## config.mk

```make
export PLATFORM = asap7
export DESIGN_NAME = dvi_rx_tmds_decoder_flat
export DESIGN_NICKNAME = d
export VERILOG_FILES = /design/src/rtl/dvi_tmds_pkg.sv /design/src/rtl/dvi_rx_tmds_decoder_if.sv /design/src/rtl/dvi_tmds_symbol_decode.sv /design/src/rtl/dvi_rx_tmds_decoder.sv /design/src/flat_wrapper.sv
export SDC_FILE = /design/constraint.sdc
export NUM_CORES = 1
export LEC_CHECK = 0
export BUFFER_PORTS_ARGS = -buffer_cell BUFx2_ASAP7_75t_R
export CAP_MARGIN = 20
export CORE_ASPECT_RATIO = 1.5
export CORE_MARGIN = 1
export CORE_UTILIZATION = 57
export CORNER = TC
export DETAILED_ROUTE_END_ITERATION = 12
export GPL_ROUTABILITY_DRIVEN = 0
export PLACE_DENSITY_LB_ADDON = 0.05
export SYNTH_ARGS = -nofsm -noshare
export SYNTH_HDL_FRONTEND = slang
export SYNTH_SLANG_ARGS = --single-unit
export TNS_END_PERCENT = 5
```

## constraint.sdc

```tcl
# times in ps, capacitances in fF
create_clock -name pixel_clock -period 385 [get_ports pixel_clock]
set_clock_uncertainty 10 [all_clocks]
set_input_delay 57.75 -clock pixel_clock [delete_from_list [all_inputs] [get_ports pixel_clock]]
set_output_delay 57.75 -clock pixel_clock [all_outputs]
set_load 1 [all_outputs]
```

## src/rtl/dvi_tmds_pkg.sv

```systemverilog
// Shared TMDS definitions: symbol width, the four control tokens and the
// receive alignment state encoding. Also used by the TX encoder.
package dvi_tmds_pkg;

  localparam int SYM_W = 10;

  localparam logic [SYM_W-1:0] TOK_C00 = 10'h354;
  localparam logic [SYM_W-1:0] TOK_C01 = 10'h0AB;
  localparam logic [SYM_W-1:0] TOK_C10 = 10'h154;
  localparam logic [SYM_W-1:0] TOK_C11 = 10'h2AB;

  typedef enum logic {
    SEARCH = 1'b0,
    LOCKED = 1'b1
  } tmds_state_e;

  function automatic logic tmds_is_token(input logic [SYM_W-1:0] s);
    return (s == TOK_C00) || (s == TOK_C01) || (s == TOK_C10) || (s == TOK_C11);
  endfunction

endpackage

```

## src/rtl/dvi_rx_tmds_decoder_if.sv

```systemverilog
// Per-lane bus between the deserializer / downstream pixel logic and the
// TMDS decoder. master = lane user, slave = decoder.
interface dvi_rx_tmds_decoder_if;
  import dvi_tmds_pkg::*;

  logic [SYM_W-1:0] tmds_word;
  logic [7:0]       data;
  logic [1:0]       ctrl;
  logic             de;
  logic             locked;
  logic [3:0]       bit_offset;
  logic [15:0]      relock_count;

  modport master (
    output tmds_word,
    input  data, ctrl, de, locked, bit_offset, relock_count
  );

  modport slave (
    input  tmds_word,
    output data, ctrl, de, locked, bit_offset, relock_count
  );

endinterface

```

## src/rtl/dvi_tmds_symbol_decode.sv

```systemverilog
// Combinational TMDS symbol decode: control tokens to C1:C0, otherwise the
// 8b transition-minimised payload is recovered and de is raised.
module dvi_tmds_symbol_decode
  import dvi_tmds_pkg::*;
(
  input  logic [SYM_W-1:0] sym_i,
  input  logic [1:0]       ctrl_prev_i,
  output logic             de_o,
  output logic [1:0]       ctrl_o,
  output logic [7:0]       data_o
);

  logic [7:0] x;

  assign x = sym_i[9] ? ~sym_i[7:0] : sym_i[7:0];

  always_comb begin
    de_o      = 1'b1;
    ctrl_o    = ctrl_prev_i;
    data_o[0] = x[0];
    // bit 8 selects XOR (1) or XNOR (0) chaining used by the encoder
    for (int i = 1; i < 8; i++) begin
      data_o[i] = sym_i[8] ? (x[i] ^ x[i-1]) : ~(x[i] ^ x[i-1]);
    end
    case (sym_i)
      TOK_C00: begin de_o = 1'b0; ctrl_o = 2'b00; data_o = '0; end
      TOK_C01: begin de_o = 1'b0; ctrl_o = 2'b01; data_o = '0; end
      TOK_C10: begin de_o = 1'b0; ctrl_o = 2'b10; data_o = '0; end
      TOK_C11: begin de_o = 1'b0; ctrl_o = 2'b11; data_o = '0; end
      default: ;
    endcase
  end

endmodule

```

## src/rtl/dvi_rx_tmds_decoder.sv

```systemverilog
// DVI RX TMDS lane: word alignment by control-token search plus symbol decode.
// Optional lock-loss counter enabled by defining DVI_RX_RELOCK_CNT_EN.
module dvi_rx_tmds_decoder
  import dvi_tmds_pkg::*;
#(
  parameter int TOKEN_COUNT   = 8,
  parameter int SEARCH_CYCLES = 4096,
  parameter int LOCK_TIMEOUT  = 65536
) (
  input logic          pixel_clock,
  input logic          reset_n,
  dvi_rx_tmds_decoder_if.slave bus
);

  localparam int CYC_MAX = (LOCK_TIMEOUT > SEARCH_CYCLES) ? LOCK_TIMEOUT : SEARCH_CYCLES;
  localparam int CYC_W   = $clog2(CYC_MAX);
  localparam int TOK_W   = $clog2(TOKEN_COUNT + 1);

  localparam logic [TOK_W-1:0] TOK_LOCK    = TOK_W'(TOKEN_COUNT);
  localparam logic [CYC_W-1:0] SEARCH_LAST = CYC_W'(SEARCH_CYCLES - 1);
  localparam logic [CYC_W-1:0] LOCK_LAST   = CYC_W'(LOCK_TIMEOUT - 1);

  logic [SYM_W-1:0] new_q, old_q, sym_d, sym_q;
  tmds_state_e      state_q, state_d;
  logic [TOK_W-1:0] tok_cnt_q, tok_cnt_d;
  logic [CYC_W-1:0] cyc_q, cyc_d;
  logic [3:0]       off_q, off_d;
  logic             sym_tok;
  logic             dec_de;
  logic [1:0]       dec_ctrl;
  logic [7:0]       dec_data;
  logic [7:0]       data_q;
  logic [1:0]       ctrl_q;
  logic             de_q;

  // Older word holds the earlier bits, so offset 0 is the older word as-is.
  assign sym_d   = SYM_W'({new_q, old_q} >> off_q);
  assign sym_tok = tmds_is_token(sym_q);

  dvi_tmds_symbol_decode u_dec (
    .sym_i       (sym_q),
    .ctrl_prev_i (ctrl_q),
    .de_o        (dec_de),
    .ctrl_o      (dec_ctrl),
    .data_o      (dec_data)
  );

  always_comb begin
    state_d   = state_q;
    tok_cnt_d = tok_cnt_q;
    cyc_d     = cyc_q;
    off_d     = off_q;
    case (state_q)
      SEARCH: begin
        // a completed token run takes priority over the dwell timer
        if (tok_cnt_q == TOK_LOCK) begin
          state_d   = LOCKED;
          tok_cnt_d = '0;
          cyc_d     = '0;
        end else if (cyc_q == SEARCH_LAST) begin
          off_d     = (off_q == 4'd9) ? 4'd0 : off_q + 4'd1;
          tok_cnt_d = '0;
          cyc_d     = '0;
        end else begin
          cyc_d     = cyc_q + CYC_W'(1);
          tok_cnt_d = sym_tok ? tok_cnt_q + TOK_W'(1) : '0;
        end
      end
      LOCKED: begin
        if (sym_tok) begin
          cyc_d = '0;
        end else if (cyc_q == LOCK_LAST) begin
          state_d   = SEARCH;
          tok_cnt_d = '0;
          cyc_d     = '0;
        end else begin
          cyc_d = cyc_q + CYC_W'(1);
        end
      end
      default: state_d = SEARCH;
    endcase
  end

  always_ff @(posedge pixel_clock or negedge reset_n) begin
    if (!reset_n) begin
      new_q  <= '0;
      old_q  <= '0;
      sym_q  <= '0;
      data_q <= '0;
      ctrl_q <= '0;
      de_q   <= 1'b0;
    end else begin
      new_q  <= bus.tmds_word;
      old_q  <= new_q;
      sym_q  <= sym_d;
      data_q <= dec_data;
      ctrl_q <= dec_ctrl;
      de_q   <= dec_de & (state_d == LOCKED);
    end
  end

  always_ff @(posedge pixel_clock or negedge reset_n) begin
    if (!reset_n) begin
      state_q   <= SEARCH;
      tok_cnt_q <= '0;
      cyc_q     <= '0;
      off_q     <= '0;
    end else begin
      state_q   <= state_d;
      tok_cnt_q <= tok_cnt_d;
      cyc_q     <= cyc_d;
      off_q     <= off_d;
    end
  end

`ifdef DVI_RX_RELOCK_CNT_EN
  logic [15:0] relock_q, relock_d;

  assign relock_d = ((state_q == LOCKED) && (state_d == SEARCH) && (relock_q != 16'hFFFF))
                    ? relock_q + 16'd1 : relock_q;

  always_ff @(posedge pixel_clock or negedge reset_n) begin
    if (!reset_n) relock_q <= '0;
    else          relock_q <= relock_d;
  end

  assign bus.relock_count = relock_q;
`else
  assign bus.relock_count = '0;
`endif

  assign bus.data       = data_q;
  assign bus.ctrl       = ctrl_q;
  assign bus.de         = de_q;
  assign bus.locked     = (state_q == LOCKED);
  assign bus.bit_offset = off_q;

endmodule

```

## src/flat_wrapper.sv

```systemverilog
// flat-port wrapper written by rule: the top's interface ports become plain ports
module dvi_rx_tmds_decoder_flat import dvi_tmds_pkg::*;
#(
  parameter int TOKEN_COUNT   = 8,
  parameter int SEARCH_CYCLES = 4096,
  parameter int LOCK_TIMEOUT  = 65536
)
  (pixel_clock, reset_n, bus_tmds_word, bus_data, bus_ctrl, bus_de, bus_locked, bus_bit_offset, bus_relock_count);
  dvi_rx_tmds_decoder_if bus_i ();
  input logic pixel_clock;
  input logic reset_n;
  input wire logic [$bits(bus_i.tmds_word)-1:0] bus_tmds_word;
  output wire logic [$bits(bus_i.data)-1:0] bus_data;
  output wire logic [$bits(bus_i.ctrl)-1:0] bus_ctrl;
  output wire logic [$bits(bus_i.de)-1:0] bus_de;
  output wire logic [$bits(bus_i.locked)-1:0] bus_locked;
  output wire logic [$bits(bus_i.bit_offset)-1:0] bus_bit_offset;
  output wire logic [$bits(bus_i.relock_count)-1:0] bus_relock_count;
  assign bus_i.tmds_word = bus_tmds_word;
  assign bus_data = bus_i.data;
  assign bus_ctrl = bus_i.ctrl;
  assign bus_de = bus_i.de;
  assign bus_locked = bus_i.locked;
  assign bus_bit_offset = bus_i.bit_offset;
  assign bus_relock_count = bus_i.relock_count;
  dvi_rx_tmds_decoder #(.TOKEN_COUNT(TOKEN_COUNT), .SEARCH_CYCLES(SEARCH_CYCLES), .LOCK_TIMEOUT(LOCK_TIMEOUT)) u_core (.pixel_clock(pixel_clock), .reset_n(reset_n), .bus(bus_i));
endmodule
```

==> run summary, run 1 <==
Status: finished, final reports clean
RR Endpoint: u_core.cyc_q[4]$_DFF_PN0_
Switching part of the total power: 27.46%
CP bufs+invs: 0
Power Total: 0.3580 mW
Vias/cell: 6.257
Vias in the first global route: 3279
Crit. Startpoint: u_core.cyc_q[0]$_DFF_PN0_
Horiz. Die Dim: 9.943 um
Share of cells above drive strength 1: 35.80%
Final Hold Fails: 0
Full die area: 138.4 um2
CTS tree: built
Initial Util: 58.94%
Slew HR: 56.91%
Reg2Reg Depth: 5
CP top delay family: simple AND/OR/NAND/NOR gates
Average wire per standard cell: 1.589 um
Fin nets: 494
CP Data Required Time: 431 ps
Leakage power figure: 43.99 nW
I/O pin cnt: 44
Worst r2r src: u_core.cyc_q[0]$_DFF_PN0_
Area of the multi-input gates: 24.16 um2
Num rows: 43
Hold crit path type: primary input to async pin
TritonCTS Buffers: 9
GR Util All Layers: 8.223%
Synth Instances: 374
Initial drt markers: 117
Worst Setup End Kind: flop
Vias: 3579
Crit path top cell by count: OR4x1
Worst Tran Pin Value: 137.9 ps
Crit path kind: flop to flop
H-tree levels: 3
Diodes inserted: 0
Max-Cap Viols: 0
Critical path launch point type: flop
Commonest cells after routing, fill and taps aside: DFFASRHQNx1, TIEHIx1, BUFx2, INVx1, OA211x2
Final min period: 340.6 ps
Slowest cell delay on critical path: 77 ps
Seq/Total Area, Yosys: 46.38%
Clk root buf: BUFx4
Final setup fails: 0
Int Pwr: 0.2597 mW
Tcrit/Tclk final: 88.47%
Slew Limit Fails: 0
#FFs+latches synth: 66
Buffers on Ports: 27
Cell variety after synth: 29
Largest fanout on the critical path: 12
Cell Area, Synth: 53.95 um2
P&R area growth vs syn: 16.84%
PwrDens: 5680 mW/mm2
Worst vdd ir: 0.002033 V
Combinational share of power: 14.7%
Filler instances: 517
Final wirelength: 909 um
Area after DPL: 59.85 um2
Crit path DAT: 386 ps
RSZ-0062 raised after global routing: false
Post-synthesis area per instance: 0.1442 um2
CTS sink cnt: 66
Post-cts hold buffer count: 10
Final Cell Area: 63.03 um2
Die Ht: 13.92 um
Clock slew at reported path FFs: 20 ps
Postcts setup bufs: 0
Largest net degree at the start of global routing: 59
HPWL Detailed: 681.2 um
CTS Buffer Depth: 2
Reg-to-reg setup timing slack: 44 ps
Worst path slowest cell: DFFASRHQNx1
First-pass GRT wire length: 1454 um
Max Clock Freq: 2936 MHz
GRT Residual Overflow: 0
DRC Markers: 0
Clock power share: 40.7%
Critical Path, Cell by Cell: OR4x1 -> OR4x1 -> OR4x1 -> AND4x2 -> OA211x2
Sw Pwr: 0.09832 mW
CP Depth: 5
Core ar.: 91.53 um2
Worst skew pair latency: 62 ps
Sequential share of power: 44.7%
Post_cts resized: 0
Yosys warnings: 1
Register area: 25.02 um2
DRT Pass-1 Iters: 4
Antenna Nets Post-Route: 0
Setup tns final: 0 ps
[Yosys cell counts, drive strengths merged]
cell / n / area (um2)
AND3: 17 / 1.487
AO21: 24 / 2.100
BUF: 35 / 2.624
XNOR2: 14 / 2.245
OR3: 19 / 1.662
XOR2: 5 / 0.8019
INV: 47 / 2.056
AND5: 1 / 0.1166
OA221: 2 / 0.4666
OA211: 45 / 5.249
NAND2: 26 / 2.274
OR4: 7 / 0.7144
AO221: 3 / 0.4374
DFFASRHQN: 66 / 25.02
AO31: 1 / 0.2333
OAI21: 6 / 0.6998
OR5: 2 / 0.2333
AND4: 1 / 0.1166
OA21: 20 / 2.041
NOR3: 1 / 0.1604
OR2: 4 / 0.3499
OA31: 2 / 0.4374
TIEHI: 1 / 0.04374
AO211: 1 / 0.2333
AND2: 12 / 1.050
AO32: 3 / 0.3499
NOR2: 8 / 0.6998
TIELO: 1 / 0.04374
[metal layers]
metal  track usage, %  routed length (um)  up-vias
M1                  -                   -     1408
M2              13.94                 273     1962
M3              19.82                 538      174
M4              2.125                  61       35
M5              3.724                  35        0
M6                  0                   0        0
M7                  0                   0        -
[layout make-up]
| class | instances | share of cell area (%) |
|---|---|---|
| Tie cell | 82 | 5.690 |
| Tap cell | 86 | 3.979 |
| Multi-Input combinational cell | 224 | 38.33 |
| Timing Repair Buffer | 52 | 6.315 |
| Clock buffer | 14 | 2.614 |
| Clock inverter | 1 | 0.1157 |
| Inverter | 47 | 3.262 |
| Sequential cell | 66 | 39.69 |
[power by group through the flow]
stage / clock, mW / sequential (mW) / combinational, mW
floorplan: 0 / 0.163 / 0.0381
global placement: 0 / 0.164 / 0.0483
detailed placement: 0 / 0.164 / 0.0488
CTS: 0.147 / 0.160 / 0.0505
global route: 0.154 / 0.160 / 0.0553
finish: 0.146 / 0.160 / 0.0525
[per-stage QoR]
step                instances  util, %  worst slack (ps)  hold slack (ps)
floorplan                 454        -             58.08            26.59
global placement          537    65.39             51.56            42.65
detailed placement        537    65.39             47.58            43.16
CTS                       562    68.06             45.23           0.4597
global route              572    68.86             35.49            2.800
finish                    572    68.86             44.38            4.609
[worst max-delay path by stage]
stage                                            to  slack (ps)
after floorplan           u_core.cyc_q[4]$_DFF_PN0_          58
after global placement    u_core.cyc_q[9]$_DFF_PN0_          52
after detailed placement  u_core.cyc_q[9]$_DFF_PN0_          48
after CTS                 u_core.cyc_q[4]$_DFF_PN0_          45
after global routing      u_core.cyc_q[4]$_DFF_PN0_          35
final                     u_core.cyc_q[4]$_DFF_PN0_          44
[flip-flops by register name, summed over array words and instances, names as in the netlist]
signal and count:
u_core.new_q 10, u_core.sym_q 10, u_core.bus.bit_offset 4, u_core.old_q 10, u_core.tok_cnt_q 4, u_core.cyc_q 16, u_core.bus.locked 1, u_core.bus.ctrl 2
u_core.bus.data 8, u_core.bus.de 1
[kinds of logic (layout without fill, tap and decap cells)]
kind of cell           count (synthesis)  in the layout  synth area share, %
flip-flops                            66             66                46.38
XOR/XNOR                              19             19                5.649
other                                  2             82               0.1622
AO/OA/AOI/OAI                        107            107                22.70
AND/OR/NAND/NOR                       98             98                16.43
buffers and inverters                 82            114                8.676
No activity file was read; power rests on OpenSTA's default activity.
==> run 2: changes to the inputs <==
Settings changed: ABC_AREA from default to 1, CORE_UTILIZATION 57 to 40.
==> run 2 against run 1 <==
  * Critical path depth decreased by 3
  * Die area increased by 44%
  * Critical path type is now flop to output port
  * Highest routed layer unchanged
  * Largest power group unchanged
  * Worst setup slack got worse by 4.1 ps
  * First-iteration DRC count decreased by 37%
==> run summary, run 2 <==
Core ar.: 143.3 um2 (+57%)
Largest Register: u_core.cyc_q
I/O pin cnt: 44 (unchanged)
Slew HR: 48.42% (-8.5 points)
Final min period: 344.7 ps (+4.074 ps)
Tcrit/Tclk final: 89.53% (+1.1 points)
Clock slew at reported path FFs: 21 ps (about the same)
Slew Limit Fails: 0 (unchanged)
Status: finished, final reports clean
Register area: 25.02 um2 (unchanged)
Top cells by area, synth: DFFASRHQNx1, OAI21x1, NAND2x1, NOR2x1, AOI21x1
Clock power share: 41.0% (+0.3 points)
DRC Markers: 0 (unchanged)
RR Endpoint: u_core.sym_q[1]$_DFF_PN0_
Area of the multi-input gates: 28.26 um2 (+17%)
Largest family of logic cells by synthesized area: simple AND/OR/NAND/NOR gates
Post-synthesis simple-gate area fraction: 21.12% (+4.7 points)
P&R area growth vs syn: 17.14%
Synth Instances: 406 (+8.6%)
H-tree levels: 3 (unchanged)
Largest fanout on the critical path: 14 (+2)
Xor and xnor fraction of the mapped netlist area: 6.607% (+0.96 points)
Commonest cells after routing, fill and taps aside: DFFASRHQNx1, TIEHIx1, BUFx2, INVx1
Final setup fails: 0 (unchanged)
Cell variety after synth: 32 (+10%)
Buffers on Ports: 27 (unchanged)
Max FFs per register: 16 (unchanged)
Final Cell Area: 68.25 um2 (+8.3%)
Cell Area, Synth: 58.26 um2 (+8.0%)
Clk root buf: BUFx4
WL M2: 326 um (+19%)
Asr flop ratio synth: 100.0% (unchanged)
Setup tns final: 0 ps (unchanged)
Seq/Total Area, Yosys: 42.94% (-3.4 points)
Max Clock Freq: 2901 MHz (-1.2%)
Post-synthesis area per instance: 0.1435 um2 (-0.51%)
HPWL Detailed: 797.8 um (+17%)
CTS tree: built
Die Ht: 16.78 um (+21%)
Yosys top cell area share: 42.94% (-3.4 points)
Antenna Nets Post-Route: 0 (unchanged)
Postcts setup bufs: 0 (unchanged)
RSZ-0062 raised after global routing: false
Combinational share of power: 14.2% (-0.5 points)
Worst Setup End Kind: output port
Post-synth top cells: DFFASRHQNx1, INVx1, NAND2x1, NOR2x1, OAI21x1
Fin nets: 534 (+8.1%)
M4 wire len: 54 um (-11%)
Final Hold Fails: 0 (unchanged)
Compound-gate portion of the synthesized area: 20.77% (-1.9 points)
Filler instances: 788 (+52%)
DRT Pass-1 Iters: 3 (-1)
Full die area: 198.9 um2 (+44%)
Vias/cell: 5.614 (-10%)
Reg2Reg Depth: 6 (+1)
Final wirelength: 1010 um (+11%)
Vias in the first global route: 3373 (+2.9%)
Sw Pwr: 0.1006 mW (+2.4%)
Initial drt markers: 74 (-37%)
Initial Util: 40.66% (-18 points)
Top layer used by detailed routing: M5
GRT Residual Overflow: 0 (unchanged)
Worst vdd ir: 0.001527 V (-25%)
Switching part of the total power: 28.47% (+1.0 points)
CTS sink cnt: 66 (unchanged)
Yosys warnings: 1 (unchanged)
Hold crit path type: primary input to async pin
Crit path DAT: 277 ps (-109 ps)
Num rows: 54 (+26%)
Worst Tran Pin Value: 165.1 ps (+27.15 ps)
GR Util All Layers: 6.604% (-1.6 points)
Worst r2r src: u_core.bus.bit_offset[0]$_DFFE_PN0P_
CTS Buffer Depth: 2 (unchanged)
TritonCTS Buffers: 9 (unchanged)
Vias: 3559 (-0.56%)
Largest net degree at the start of global routing: 37 (-37%)
#FFs+latches synth: 66 (unchanged)
Main flop type after synthesis: DFFASRHQNx1
M3 wire length: 601 um (+12%)
PwrDens: 5179 mW/mm2 (-8.8%)
Area after DPL: 65.09 um2 (+8.7%)
Sequential share of power: 44.8% (about the same)
Diodes inserted: 0 (unchanged)
Adder-Cell Fraction of Synth Area: 0% (unchanged)
Share of cells above drive strength 1: 26.81% (-9.0 points)
Horiz. Die Dim: 11.85 um (+19%)
Critical path launch point type: flop
Reg-to-reg setup timing slack: 62 ps (+18 ps)
Worst skew pair latency: 62 ps (about the same)
First-pass GRT wire length: 1649 um (+13%)
Most numerous cell in the Yosys netlist: DFFASRHQNx1
Max-Cap Viols: 0 (unchanged)
Average wire per standard cell: 1.593 um (+0.25%)
Leakage power figure: 47.64 nW (+8.3%)
Int Pwr: 0.2528 mW (-2.7%)
Crit path kind: flop to output port
Cell taking the most area after synthesis: DFFASRHQNx1
CP Data Required Time: 317 ps (-114 ps)
==> run 2: cell count changes after synthesis, sizes merged, moves of 6 or more <==
cell   previous run  this run
NAND2            26        42
OA21             20        10
AND2             12        19
OAI21             6        38
AOI21             0        27
NOR2              8        41
AND3             17         6
OR4               7         1
OA211            45         1
OR3              19         7
XNOR2            14         6
XOR2              5        18
==> run 2: power groups by stage <==
stage | registers (mW) | logic (mW) | clock network, mW
2_1_floorplan | 0.161 | 0.0375 | 0
6_report | 0.158 | 0.0503 | 0.145
4_1_cts | 0.158 | 0.0504 | 0.149
3_3_place_gp | 0.162 | 0.0472 | 0
3_5_place_dp | 0.162 | 0.0474 | 0
5_1_grt | 0.159 | 0.0536 | 0.155
==> run 2: layout make-up <==
cell class,count,share of cell area [%]
timing repair buffer,58,6.601
clock buffer,14,2.371
clock inverter,1,0.1282
multi-input combinational,260,41.40
sequential,66,36.66
tie,82,5.255
inverter,45,2.969
tap,108,4.614
==> run 2: repair_timing <==
| item | CTS | global route |
|---|---|---|
| hold endpoints to repair | 10 | 2 |
| resized for setup | 0 | 0 |
| hold buffers | 18 | 2 |
==> run 2: cells by family after synthesis <==
| logic type | Yosys count |
|---|---|
| AO/OA/AOI/OAI | 110 |
| XOR/XNOR | 24 |
| buffers and inverters | 78 |
| flip-flops | 66 |
| other | 2 |
| AND/OR/NAND/NOR | 126 |
==> run 2: how the worst max path moves through the flow <==
stage / start / end / slack (ps) / depth (start not counted)
final: u_core.bus.bit_offset[0]$_DFFE_PN0P_ / bus_bit_offset[0] / 40 / 2
after CTS: u_core.bus.bit_offset[0]$_DFFE_PN0P_ / bus_bit_offset[0] / 37 / 2
after floorplan: u_core.cyc_q[0]$_DFF_PN0_ / u_core.cyc_q[3]$_DFF_PN0_ / 98 / 9
after detailed placement: u_core.sym_q[8]$_DFF_PN0_ / u_core.tok_cnt_q[3]$_DFFE_PN0P_ / 60 / 6
after global routing: u_core.bus.bit_offset[0]$_DFFE_PN0P_ / bus_bit_offset[0] / 25 / 2
after global placement: u_core.sym_q[8]$_DFF_PN0_ / u_core.tok_cnt_q[3]$_DFFE_PN0P_ / 64 / 6
==> run 2: metrics by stage <==
step                total power, mW  hold slack [ps]  worst slack [ps]  instances  util, %
floorplan                    0.1985            26.59             98.43        486        -
global placement             0.2095            42.78             64.37        599    45.42
detailed placement           0.2098            43.28             60.48        599    45.42
CTS                          0.3581           0.3568             36.78        632    47.53
global route                 0.3669            12.81             25.23        634    47.63
finish                       0.3534            12.03             40.31        634    47.63
==> run 2: critical path, stage by stage, from the launching register on <==
cell         delay [ps]
DFFASRHQNx1         104
INVx1                73
BUFx2                38
==> run 2: routing by layer <==
metal  vias to the layer above  GRT usage, %
M7                           -             0
M2                        1998         12.02
M6                           0             0
M4                          29         2.216
M5                           0         2.086
M3                         103         15.45
M1                        1429             -
==> run 3: changes to the inputs <==
Settings changed: PLACE_DENSITY_LB_ADDON 0.05 to default.
==> run 3 against run 2 <==
  * Non-clock buffer count shrank 5
  * Design area is 0.58% lower
  * Register-to-register slack improved by 10 ps
  * Sequential share of layout area up 0.21 points
  * Via count down 2.7%
  * Routed wire length down 11%
  * Die area is the same
  * Critical path type unchanged
==> run summary, run 3 (synthesized netlist as in run 2, its figures left out) <==
Largest Register: u_core.cyc_q
Initial Util: 40.66% (unchanged)
Critical Path, Cell by Cell: INVx1 -> BUFx3 -> BUFx2
Post_cts resized: 0 (unchanged)
Num rows: 54 (unchanged)
Horiz. Die Dim: 11.85 um (unchanged)
Final wirelength: 898 um (-11%)
Largest fanout on the critical path: 18 (+4)
P&R area growth vs syn: 16.47%
Max Clock Freq: 3059 MHz (+5.4%)
PwrDens: 5270 mW/mm2 (+1.8%)
Core ar.: 143.3 um2 (unchanged)
Clock slew at reported path FFs: 20 ps (-2 ps)
Worst vdd ir: 0.001524 V (-0.21%)
Int Pwr: 0.2584 mW (+2.2%)
Setup tns final: 0 ps (unchanged)
Critical path launch point type: flop
Max-Cap Viols: 0 (unchanged)
Worst Setup End Kind: output port
CTS sink cnt: 66 (unchanged)
Max FFs per register: 16 (unchanged)
Hold_sp: bus_tmds_word[0]
Switching part of the total power: 27.72% (-0.76 points)
Clk root buf: BUFx4
I/O pin cnt: 44 (unchanged)
Vias/cell: 5.504 (-2.0%)
Leakage power figure: 46.77 nW (-1.8%)
GRT Residual Overflow: 0 (unchanged)
TritonCTS Buffers: 9 (unchanged)
Buffers on Ports: 27 (unchanged)
HPWL Detailed: 691.3 um (-13%)
Final Hold Fails: 0 (unchanged)
Slew HR: 33.80% (-15 points)
Initial drt markers: 65 (-12%)
Fin nets: 529 (-0.94%)
Worst r2r src: u_core.sym_q[8]$_DFF_PN0_
Hold path endpoint: u_core.new_q[0]$_DFF_PN0_
Vias: 3462 (-2.7%)
Antenna Nets Post-Route: 0 (unchanged)
Reg-to-reg setup timing slack: 72 ps (+10 ps)
H-tree levels: 3 (unchanged)
Post-Route Utilization: 47.35% (-0.27 points)
Worst path slowest cell: INVx1
DRC Markers: 0 (unchanged)
CP bufs+invs: 3 (+1)
Worst skew pair latency: 61 ps (about the same)
Area after DPL: 64.68 um2 (-0.63%)
CTS Buffer Depth: 2 (unchanged)
Crit path DAT: 259 ps (-18 ps)
Average wire per standard cell: 1.428 um (-10%)
Power Total: 0.3576 mW (+1.2%)
Sw Pwr: 0.09911 mW (-1.5%)
Commonest cells after routing, fill and taps aside: DFFASRHQNx1, TIEHIx1, BUFx2, INVx1
Largest net degree at the start of global routing: 67 (+81%)
CP top delay family: buffers and inverters
Status: finished, final reports clean
Clock power share: 41.9% (+0.9 points)
Hold_ws: 3.921 ps (-8.113 ps)
Slowest cell delay on critical path: 71 ps (-33 ps)
First-pass GRT wire length: 1562 um (-5.3%)
Die Ht: 16.78 um (unchanged)
RR Endpoint: u_core.cyc_q[3]$_DFF_PN0_
Full die area: 198.9 um2 (unchanged)
Crit path kind: flop to output port
Share of cells above drive strength 1: 26.10% (-0.70 points)
RSZ-0062 raised after global routing: false
GR Util All Layers: 6.022% (-0.58 points)
Slew Limit Fails: 0 (unchanged)
Tcrit/Tclk final: 84.91% (-4.6 points)
Reg2Reg Depth: 5 (-1)
DRT Pass-1 Iters: 2 (-1)
Worst Tran Pin Value: 211.8 ps (+46.79 ps)
Final setup fails: 0 (unchanged)
Final Cell Area: 67.86 um2 (-0.58%)
Sequential share of power: 44.2% (-0.6 points)
Vias in the first global route: 3478 (+3.1%)
Final min period: 326.9 ps (-17.80 ps)
Diodes inserted: 0 (unchanged)
CTS tree: built
Combinational share of power: 13.9% (-0.3 points)
CP Data Required Time: 317 ps (about the same)
Hold crit path type: primary input to flop
Hold path cells: 2
[run 3: changes by cell type in the layout (fill, tap and decap cells not counted)]
cell,delta
INVx4,-1
BUFx6f,-1
BUFx8,+1
INVx3,+1
BUFx3,-3
BUFx2,-2
[run 3: how the worst max path moves through the flow]
stage | start | slack, ps | end | cells past startpoint
2_1_floorplan | u_core.cyc_q[0]$_DFF_PN0_ | 98 | u_core.cyc_q[3]$_DFF_PN0_ | 9
3_3_place_gp | u_core.sym_q[8]$_DFF_PN0_ | 75 | u_core.tok_cnt_q[3]$_DFFE_PN0P_ | 6
3_5_place_dp | u_core.sym_q[8]$_DFF_PN0_ | 69 | u_core.tok_cnt_q[3]$_DFFE_PN0P_ | 6
4_1_cts | u_core.bus.bit_offset[1]$_DFFE_PN0P_ | 53 | bus_bit_offset[1] | 3
5_1_grt | u_core.bus.bit_offset[1]$_DFFE_PN0P_ | 44 | bus_bit_offset[1] | 3
6_report | u_core.bus.bit_offset[1]$_DFFE_PN0P_ | 58 | bus_bit_offset[1] | 3
[run 3: cell type report]
cell class                 count  area, um2
fill                         746      75.44
multi-input combinational    260      28.26
sequential                    66      25.02
timing repair buffer          53      4.024
tie                           82      3.587
tap                          108      3.149
inverter                      45      2.027
clock buffer                  14      1.720
clock inverter                 1    0.07290
[run 3: per-stage QoR]
| stage | setup WS, ps | std cells |
|---|---|---|
| 6_report | 58.11 | 629 |
| 4_1_cts | 52.90 | 620 |
| 3_3_place_gp | 75.24 | 595 |
| 3_5_place_dp | 68.50 | 595 |
| 2_1_floorplan | 98.43 | 486 |
| 5_1_grt | 44.02 | 629 |
[run 3: metal layers]
layer	wire length, um	up-vias	track usage (%)
M7	0	-	0
M6	0	0	0
M5	19	0	1.656
M4	57	26	2.236
M3	518	110	13.78
M2	302	1907	11.39
M1	-	1419	-
[run 3: power groups by stage]
stage          registers, mW  logic [mW]  clock network [mW]
2_1_floorplan          0.161      0.0375                   0
3_3_place_gp           0.162      0.0466                   0
3_5_place_dp           0.162      0.0468                   0
4_1_cts                0.158      0.0485               0.154
5_1_grt                0.158      0.0532               0.160
6_report               0.158      0.0497               0.150
[run 3: repair_timing]
| item | in CTS | in global routing |
|---|---|---|
| hold buffers | 10 | 9 |
| endpoints found under the hold margin | 10 | 9 |
| setup buffers | 0 | 0 |
